File: config.mk
export PLATFORM = ihp-sg13g2
export DESIGN_NAME = multiword_add_ctrl
export DESIGN_NICKNAME = d
export VERILOG_FILES = /design/src/rtl/multiword_add_ctrl_pkg.sv /design/src/rtl/multiword_add_ctrl_chunk_adder.sv /design/src/rtl/multiword_add_ctrl.sv
export SDC_FILE = /design/constraint.sdc
export NUM_CORES = 1
export LEC_CHECK = 0
export BUFFER_PORTS_ARGS = -buffer_cell sg13g2_buf_2
export CAP_MARGIN = 20
export CORE_ASPECT_RATIO = 1.2
export CORE_UTILIZATION = 40
export CTS_CLUSTER_SIZE = 7
export DETAILED_ROUTE_END_ITERATION = 12
export GPL_TIMING_DRIVEN = 0
export PLACE_DENSITY = 0.58
export SYNTH_ARGS = -nofsm -noshare
export SYNTH_HDL_FRONTEND = slang
export SYNTH_HIERARCHICAL = 1
export SYNTH_SLANG_ARGS = --single-unit
File: constraint.sdc
create_clock -name clk -period 3.8 [get_ports clk]
set_input_delay 0.19 -clock clk [delete_from_list [all_inputs] [get_ports clk]]
set_output_delay 0.19 -clock clk [all_outputs]
set_load 0.02 [all_outputs]
File: src/rtl/multiword_add_ctrl_pkg.sv
// rtl/multiword_add_ctrl_pkg.sv - shared FSM encoding and index-width helper for multiword_add_ctrl
package multiword_add_ctrl_pkg;

  typedef enum logic [1:0] {
    ST_IDLE = 2'd0,
    ST_RUN  = 2'd1,
    ST_DONE = 2'd2
  } state_t;

  // Width of the chunk index; at least one bit so NUM_CHUNKS=1 still has a register.
  function automatic int idx_width(input int n);
    int w;
    w = 1;
    while ((1 << w) < n) w++;
    return w;
  endfunction

endpackage

File: src/rtl/multiword_add_ctrl_chunk_adder.sv
// rtl/multiword_add_ctrl_chunk_adder.sv - combinational CHUNK_W-bit ripple adder slice
// c_msb is the carry into the top bit, used to derive signed overflow.
module chunk_adder #(
  parameter int CHUNK_W = 4
) (
  output logic [CHUNK_W-1:0] sum,
  output logic               c_out,
  output logic               c_msb,
  input  logic [CHUNK_W-1:0] a,
  input  logic [CHUNK_W-1:0] b,
  input  logic               c_in
);

  always_comb begin
    logic c;
    sum   = '0;
    c_msb = 1'b0;
    c     = c_in;
    for (int i = 0; i < CHUNK_W; i++) begin
      if (i == CHUNK_W - 1) c_msb = c;
      sum[i] = a[i] ^ b[i] ^ c;
      c      = (a[i] & b[i]) | (c & (a[i] ^ b[i]));
    end
    c_out = c;
  end

endmodule

File: src/rtl/multiword_add_ctrl.sv
// rtl/multiword_add_ctrl.sv - W-bit add sequenced over NUM_CHUNKS cycles on one shared adder slice
// Optional signed-overflow output ovf is enabled by defining MULTIWORD_ADD_OVF_EN.
module multiword_add_ctrl
  import multiword_add_ctrl_pkg::*;
#(
  parameter  int CHUNK_W    = 4,
  parameter  int NUM_CHUNKS = 4,
  localparam int W          = CHUNK_W * NUM_CHUNKS
) (
  input  logic         clk,
  input  logic         rst_n,
  input  logic         in_valid,
  output logic         in_ready,
  input  logic [W-1:0] a,
  input  logic [W-1:0] b,
  input  logic         c_in,
  output logic         out_valid,
  input  logic         out_ready,
  output logic [W-1:0] sum,
  output logic         c_out,
  output logic         busy
`ifdef MULTIWORD_ADD_OVF_EN
  ,
  output logic         ovf
`endif
);

  localparam int            IW   = idx_width(NUM_CHUNKS);
  localparam logic [IW-1:0] LAST = IW'(NUM_CHUNKS - 1);

  state_t state, state_next;

  logic [W-1:0]       a_r, b_r;
  logic               carry;
  logic [IW-1:0]      idx;
  logic [CHUNK_W-1:0] slice_a, slice_b, slice_sum;
  logic               slice_cout, slice_cmsb;

  assign slice_a = a_r[int'(idx)*CHUNK_W +: CHUNK_W];
  assign slice_b = b_r[int'(idx)*CHUNK_W +: CHUNK_W];

  chunk_adder #(.CHUNK_W(CHUNK_W)) u_chunk_adder (
    .sum   (slice_sum),
    .c_out (slice_cout),
    .c_msb (slice_cmsb),
    .a     (slice_a),
    .b     (slice_b),
    .c_in  (carry)
  );

  always_ff @(posedge clk or negedge rst_n) begin
    if (!rst_n) state <= ST_IDLE;
    else        state <= state_next;
  end

  always_comb begin
    state_next = state;
    in_ready   = 1'b0;
    out_valid  = 1'b0;
    busy       = 1'b0;
    case (state)
      ST_IDLE: begin
        in_ready = 1'b1;
        if (in_valid) state_next = ST_RUN;
      end
      ST_RUN: begin
        busy = 1'b1;
        if (idx == LAST) state_next = ST_DONE;
      end
      ST_DONE: begin
        busy      = 1'b1;
        out_valid = 1'b1;
        if (out_ready) state_next = ST_IDLE;
      end
      default: state_next = ST_IDLE;
    endcase
  end

  // Datapath: operands are captured once so the requester may move on after accept.
  always_ff @(posedge clk or negedge rst_n) begin
    if (!rst_n) begin
      a_r   <= '0;
      b_r   <= '0;
      carry <= 1'b0;
      idx   <= '0;
      sum   <= '0;
      c_out <= 1'b0;
`ifdef MULTIWORD_ADD_OVF_EN
      ovf   <= 1'b0;
`endif
    end else begin
      case (state)
        ST_IDLE: begin
          if (in_valid) begin
            a_r   <= a;
            b_r   <= b;
            carry <= c_in;
            idx   <= '0;
            sum   <= '0;
          end
        end
        ST_RUN: begin
          sum[int'(idx)*CHUNK_W +: CHUNK_W] <= slice_sum;
          carry <= slice_cout;
          if (idx == LAST) begin
            c_out <= slice_cout;
`ifdef MULTIWORD_ADD_OVF_EN
            ovf   <= slice_cmsb ^ slice_cout;
`endif
          end else begin
            idx <= idx + 1'b1;
          end
        end
        default: ;
      endcase
    end
  end

`ifndef MULTIWORD_ADD_OVF_EN
  logic unused_slice_cmsb;
  assign unused_slice_cmsb = slice_cmsb;
`endif

endmodule

==> impl_results.md, run 1 <==
- Final WL: 8560 um
- First drt pass iteration count: 2
- # setup viols final: 0
- WS Path Type: reg2reg
- Worst slew margin: 82.7%
- Tapcell count: 0
- Dpl cell area: 5420 um2
- Period utilisation layout: 56.1%
- Crit path capture type: flop
- Slowest stage cell, crit path: mux4_1
- Die area: 20800 um2
- Global-route wire length before repair: 13200 um
- Hold_buf cts: 0
- CTS tree: done
- Width of the die: 135 um
- Most used cell, CP: o21ai_1
- Vias/cell: 6.24
- Initial DRC Count: 75
- Mapped Cells: 212
- Core Footprint: 11600 um2
- Worst-path clk slew: 0.05 ns
- Finished Cell Area: 5560 um2
- Root Buffer: buf_4
- ANT cells: 0
- Largest net degree at the start of global routing: 9
- Post CTS Setup Buffer Count: 0
- Max incr delay on CP: 0.39 ns
- Port bufs: 56
- DR DRC count: 0
- Worst skew pair latency: 0.24 ns
- Fmax: 469 MHz
- Vias: 1866
- Syn_nets: 249
- Setup TNS: 0 ns
- # H-tree levels: 3
- Num ports: 57
- Startpoint Class: flop
- Total GRT Usage: 5.79%
- Global placement routability congestion: 0.485
- Status: finished clean
- Total clock sinks: 54
- Area delta synth->final: 16.7%
- Cell area after synthesis: 4760 um2
- Antenna viol nets, final: 0
- Hold Path Class: in2reg
- Fin. Hold Viols: 0
- Dpl hpwl: 6690 um
- RSZ-0062 raised after global routing: false
- Post-layout minimum cycle time: 2.13 ns
- Req. time, crit path: 3.91 ns
- Fillers: 676
- Max Cap Viol: 0
- Clk buf depth: 2
- Worst-Margin Slew: 0.434 ns
- TritonCTS buffer count: 9
- Row count: 31
- Die H: 155 um
- Critical-path cell list: buf_2 -> buf_1 -> mux4_1 -> o21ai_1 -> a21oi_1 -> nor3_2 -> xnor2_1 -> nand3_1 -> o21ai_1
- Vias in the first global route: 2022
- Synthesis warning total: 4
- Max Slew Vio Count: 0
- Layout net count: 336
- Synth Area per Inst: 22.5 um2
- Total gr overflow: 0
- Util after Layout: 47.7%
- Fraction of layout cells with a size suffix above 1: 25.8%
- Starting Density: 40.9%
- Post-CTS Resized: 0
- Crit path max fanout: 8
- Clock Skew: 0.00325 ns
- Routed len/inst: 28.6 um
- Max-fanout violation count: 0
- Initial antenna violation count: 0
- Crit path DAT: 2.24 ns
metrics by stage:
stage / setup WS, ns / cells / hold slack, ns
after floorplan: 2.28 / 212 / 0.272
after global placement: 1.99 / 268 / 0.294
after detailed placement: 1.71 / 288 / 0.296
after CTS: 1.70 / 299 / 0.0931
after global routing: 1.52 / 299 / 0.0945
final: 1.67 / 299 / 0.0991
worst max-delay path: cells and delay by family, from the launching register on:
kind	cells	cell delay, ns
flip-flops	1	0.21
AO/OA/AOI/OAI	3	0.44
XOR/XNOR	1	0.24
multiplexers	1	0.39
buffers and inverters	2	0.45
AND/OR/NAND/NOR	2	0.27
cell type report:
| cell class | instances | area [um2] | share of cell area (%) |
|---|---|---|---|
| Sequential cell | 54 | 2650 | 47.6 |
| Clock buffer | 9 | 131 | 2.35 |
| Inverter | 12 | 65.3 | 1.17 |
| Buffer | 12 | 174 | 3.13 |
| Timing Repair Buffer | 76 | 653 | 11.7 |
| Clock inverter | 2 | 10.9 | 0.196 |
| Multi-Input combinational cell | 134 | 1880 | 33.8 |
state kept, by name, indices dropped and copies added, names as in the netlist:
| name | count |
|---|---|
| carry | 1 |
| a_r | 16 |
| b_r | 16 |
| idx | 2 |
| c_out | 1 |
| sum | 16 |
| state | 2 |
placed cells by master, fill, tap and decap left out, drive strengths merged:
cell type,count
mux4,8
dfrbpq,54
o21ai,23
a22oi,3
nor4,2
or3,1
nand2b,2
inv,14
nand3,8
xor2,2
xnor2,6
and2,4
nor2b,4
nand3b,1
nor2,6
a21oi,16
mux2,41
buf,97
nand2,5
nor3,2
routing by layer:
| metal | GRT usage [%] | wire (um) | vias up |
|---|---|---|---|
| Metal5 | 0 | 0 | - |
| Metal4 | 0 | 34 | 0 |
| Metal3 | 9.40 | 4060 | 8 |
| Metal2 | 14.3 | 4470 | 875 |
| Metal1 | - | - | 983 |
worst paths after layout:
kind	from	end	slack, ns	cells after the start
max in group asynchronous	rst_n	b_r[13]	2.96	4
worst max-delay path	idx[0]	sum[15]	1.67	9
min in group asynchronous	rst_n	b_r[8]	0.27	2
worst min register to register	sum[6]	sum[6]	0.31	2
worst min-delay path	out_ready	state[1]	0.1	2
worst max register to register	idx[0]	sum[15]	1.67	9
Power of run 1 is left out: the tool's default activity adds up to more than one toggle a clock period on the data nets, which glitch-free logic cannot reach.
==> run 2: changes to the inputs <==
--- a/config.mk
+++ b/config.mk
@@ -12,7 +12,7 @@
 export CTS_CLUSTER_SIZE = 7
 export DETAILED_ROUTE_END_ITERATION = 12
 export GPL_TIMING_DRIVEN = 0
-export PLACE_DENSITY = 0.58
+export PLACE_DENSITY = 0.6
 export SYNTH_ARGS = -nofsm -noshare
 export SYNTH_HDL_FRONTEND = slang
 export SYNTH_HIERARCHICAL = 1
==> constraint.sdc (replaced) <==
create_clock -name clk -period 1.87 [get_ports clk]
set_input_delay 0.0935 -clock clk [delete_from_list [all_inputs] [get_ports clk]]
set_output_delay 0.0935 -clock clk [all_outputs]
set_load 0.02 [all_outputs]
==> run 2 against run 1 <==
Wire length is 3.5% higher. Clock skew is 0.0016 ns higher. Via count is 1.8% higher. Clock-buffer cell count stayed put. Cell area is 1.5% higher. Setup slack worse by 1.5 ns. Critical path depth stayed put. Core utilization is 0.73 points higher. Critical endpoint is now b_r[14]. Highest routed layer unchanged.
==> impl_results.md, run 2 (same netlist as run 1, synthesis figures left out) <==
- Hold Path Class: in2reg
- Commonest non-fill, non-tap cell in the layout: buf_2
- Final WL: 8860 um
- Max Cap Viol: 0
- Vias/cell: 6.21
- Critical-path cell list: buf_8 -> buf_1 -> nand2b_2 -> buf_8 -> buf_1 -> nor2_2 -> buf_8 -> buf_1 -> mux2_1
- Most frequent cells in the layout: 63 x buf_2, 54 x dfrbpq_1, 41 x mux2_1
- Area delta synth->final: 18.5%
- Global-route wire length before repair: 13500 um
- Routed len/inst: 29.0 um
- Crit path DAT: 1.87 ns
- Largest net degree at the start of global routing: 9
- Slowest stage cell, crit path: buf_1
- Max-fanout violation count: 0
- Worst Path Buf+Inv: 6
- Vias in the first global route: 2108
- Worst skew pair latency: 0.24 ns
- Starting Density: 40.9%
- Initial DRC Count: 45
- Crit path capture type: flop
- Startpoint Class: flop
- Clk buf depth: 2
- Total clock sinks: 54
- CTS tree: done
- Worst slew margin: 88.4%
- Fmax: 572 MHz
- First drt pass iteration count: 4
- Post-Layout Cell Count: 306
- Worst-path clk slew: 0.05 ns
- Core Footprint: 11600 um2
- Width of the die: 135 um
- DR DRC count: 0
- Status: finished clean
- Period utilisation layout: 93.5%
- Dpl hpwl: 6820 um
- Initial antenna violation count: 0
- Largest regs: a_r: 16 flops, b_r: 16 flops, sum: 16 flops
- TritonCTS buffer count: 9
- Die H: 155 um
- # H-tree levels: 3
- Max Slew Vio Count: 0
- Crit path max fanout: 8
- Cells after DPL: 288
- Crit-path leading delay family: buffers and inverters
- Vias: 1899
- WS Path Type: reg2reg
- Num ports: 57
- Total GRT Usage: 5.95%
- RSZ-0062 raised after global routing: false
- Total gr overflow: 0
- R2r setup slk: 0.12 ns
- Row count: 31
- Fraction of layout cells with a size suffix above 1: 27.5%
- ANT cells: 0
- Tapcell count: 0
- Port bufs: 56
- Fin. Hold Viols: 0
- Clock Skew: 0.00486 ns
- Global placement routability congestion: 0.502
- Antenna viol nets, final: 0
- Req. time, crit path: 1.99 ns
- Layout net count: 343
- Worst-Margin Slew: 0.291 ns
- # setup viols final: 0
- Post-layout minimum cycle time: 1.75 ns
- Root Buffer: buf_4
- Die area: 20800 um2
- Max incr delay on CP: 0.25 ns
==> run 2: cell count changes in the layout (fill, tap and decap cells not counted), sizes merged <==
cell / change
buf: +6
dlygate4sd3: +1
==> run 2: layer usage <==
layer	wire, um	GRT usage, %
Metal2	4550	14.3
Metal3	4190	9.88
Metal4	128	0
Metal5	0	0
==> run 2: layout make-up <==
class	instances	area, um2
Buffer	12	174
Clock buffer	9	131
Clock inverter	2	10.9
Fill cell	677	6000
Inverter	12	65.3
Multi-Input combinational cell	134	1890
Sequential cell	54	2650
Timing Repair Buffer	83	728
==> run 2: path summary, 6_finish.rpt <==
kind / startpoint / to / cells after the start
hold / removal: a[8] / a_r[8] / 2
max in group asynchronous: rst_n / sum[4] / 4
setup reg to reg: state[1] / b_r[14] / 9
hold reg to reg: sum[4] / sum[4] / 2
setup / recovery: state[1] / b_r[14] / 9
min in group asynchronous: rst_n / b_r[8] / 2
==> run 2: per-stage QoR <==
stage	instance area (um2)	TNS (ns)	utilization, %	setup slack (ns)	hold WS [ns]
6_report	5640	0	48.5	0.122	0.0421
2_1_floorplan	4760	0	-	0.348	0.175
5_1_grt	5640	0	48.5	0.00349	0.0156
4_1_cts	5580	0	47.9	0.0404	0.00635
3_3_place_gp	5270	0	45.3	0.0713	0.248
3_5_place_dp	5420	-1.59	46.5	-0.244	0.260
==> run 2: repair_timing <==
item                                    CTS  global route
setup buffers                             1             5
endpoints found under the hold margin     0             1
pin swaps                                 1             3
hold buffers                              0             1
endpoints found under the setup margin   12             9
resized for setup                         2             3
Power of run 2 is left out for the same reason.
==> run 3: changes to the inputs <==
--- a/config.mk
+++ b/config.mk
@@ -13,6 +13,7 @@
 export DETAILED_ROUTE_END_ITERATION = 12
 export GPL_TIMING_DRIVEN = 0
 export PLACE_DENSITY = 0.6
+export REMOVE_ABC_BUFFERS = 1
 export SYNTH_ARGS = -nofsm -noshare
 export SYNTH_HDL_FRONTEND = slang
 export SYNTH_HIERARCHICAL = 1
==> run 3 against run 2 <==
Maximum frequency up 0.69%. Cell area down 3.1%. Critical path depth up 1. Critical path type unchanged.
==> impl_results.md, run 3 (same netlist as run 1, synthesis figures left out) <==
- TritonCTS buffer count: 9
- Die area: 20800 um2
- Initial antenna violation count: 0
- CTS tree: done
- Max-fanout violation count: 0
- Fmax: 576 MHz
- Total clock sinks: 54
- ANT cells: 0
- Worst slew margin: 90.5%
- Initial DRC Count: 84
- Vias in the first global route: 1990
- R2r setup slk: 0.13 ns
- First drt pass iteration count: 4
- R2R Path Start: idx[0]
- Width of the die: 135 um
- Global-route wire length before repair: 12900 um
- Starting Density: 40.9%
- Num ports: 57
- Area delta synth->final: 14.9%
- Commonest non-fill, non-tap cell in the layout: buf_2
- RSZ-0062 raised after global routing: false
- Port bufs: 56
- Post-Layout Cell Count: 295
- Metal3 Resource Use GR: 9.53%
- Crit path DAT: 1.83 ns
- Vias: 1761
- Period utilisation layout: 92.8%
- Largest net degree at the start of global routing: 9
- Total gr overflow: 0
- Post-layout minimum cycle time: 1.74 ns
- Max Cap Viol: 0
- End of the critical path: sum[15]
- Max Slew Vio Count: 0
- Reg2reg end: sum[15]
- Routed len/inst: 27.8 um
- # setup viols final: 0
- Crit path max fanout: 8
- Hold Path Class: in2reg
- Worst setup path startpoint: idx[0]
- Root Buffer: buf_4
- Fin. Hold Viols: 0
- Dpl hpwl: 6480 um
- Storage element area: 2650 um2
- Final WL: 8190 um
- Core Footprint: 11600 um2
- Metal4 Use GR: 0%
- Area of the multi-input gates: 1890 um2
- Tapcell count: 0
- Largest regs: a_r: 16 flops, b_r: 16 flops, sum: 16 flops
- Worst-path clk slew: 0.05 ns
- Crit path capture type: flop
- Row count: 31
- GRT Metal2 Usage: 13.3%
- # H-tree levels: 3
- WS Path Type: reg2reg
- Clk buf depth: 2
- Antenna viol nets, final: 0
- Most frequent cells in the layout: 59 x buf_2, 53 x dfrbpq_1, 41 x mux2_1
- Status: finished clean
- Hold path cells: 2
- Global placement routability congestion: 0.488
- Fillers: 689
- Top Usage Layer GRT: Metal2
- Vias/cell: 5.97
- Total GRT Usage: 5.62%
- Worst-Margin Slew: 0.238 ns
- Clock Skew: 0.00575 ns
- Cells after DPL: 283
- Worst skew pair latency: 0.23 ns
- Startpoint Class: flop
- Fraction of layout cells with a size suffix above 1: 25.4%
- DR DRC count: 0
- Req. time, crit path: 1.97 ns
- Layout net count: 332
- Die H: 155 um
- R2R cell count: 10
run 3: cell count changes in the layout (fill, tap and decap cells not counted), sizes merged:
cell and change:
buf -11
run 3: metal layers:
layer   routed length [um]  part of all wire [%]  vias to the layer above
Metal1                   -                     -                      971
Metal2                4330                    53                      784
Metal3                3840                    47                        6
Metal4                  24                  0.29                        0
Metal5                   0                     0                        -
run 3: critical path, cell delays in order, from the launching register on:
cell and delay (ns):
dfrbpq_2 0.30, buf_4 0.19, mux4_1 0.30, o21ai_1 0.11, buf_2 0.12, a21oi_1 0.12, nor3_2 0.12, xnor2_1 0.10
buf_2 0.11, nand3_1 0.08, o21ai_1 0.06
run 3: timing repair:
item / 4_1_cts / 5_1_grt
gates resized for setup: 3 / 2
setup endpoints to repair: 14 / 7
setup buffers: 0 / 2
pin swaps: 0 / 2
hold endpoints to repair: 1 / 0
hold buffers: 1 / 0
run 3: per-stage QoR:
step           hold WS (ns)  instance area, um2  util [%]  setup slack [ns]  setup TNS, ns
2_1_floorplan         0.176                4590         -             0.270              0
3_3_place_gp          0.238                5100      43.8           -0.0849         -0.236
3_5_place_dp          0.246                5290      45.5            -0.261          -1.93
4_1_cts              0.0291                5450      46.8            0.0231              0
5_1_grt              0.0143                5470      47.0            0.0186              0
6_report             0.0450                5470      47.0             0.134              0
run 3: layout make-up:
class / instances / share of cell area [%]
sequential: 54 / 48.4
multi-input combinational: 134 / 34.4
timing repair buffer: 84 / 13.4
clock buffer: 9 / 2.39
inverter: 12 / 1.19
clock inverter: 2 / 0.199
run 3: worst min-delay path by stage:
| stage | from | end | slack, ns |
|---|---|---|---|
| after floorplan | out_ready | state[1] | 0.18 |
| after global placement | out_ready | state[1] | 0.24 |
| after detailed placement | out_ready | state[1] | 0.25 |
| after CTS | a[11] | a_r[11] | 0.03 |
| after global routing | a[0] | a_r[0] | 0.01 |
| final | a[11] | a_r[11] | 0.04 |
Power of run 3 is left out for the same reason.
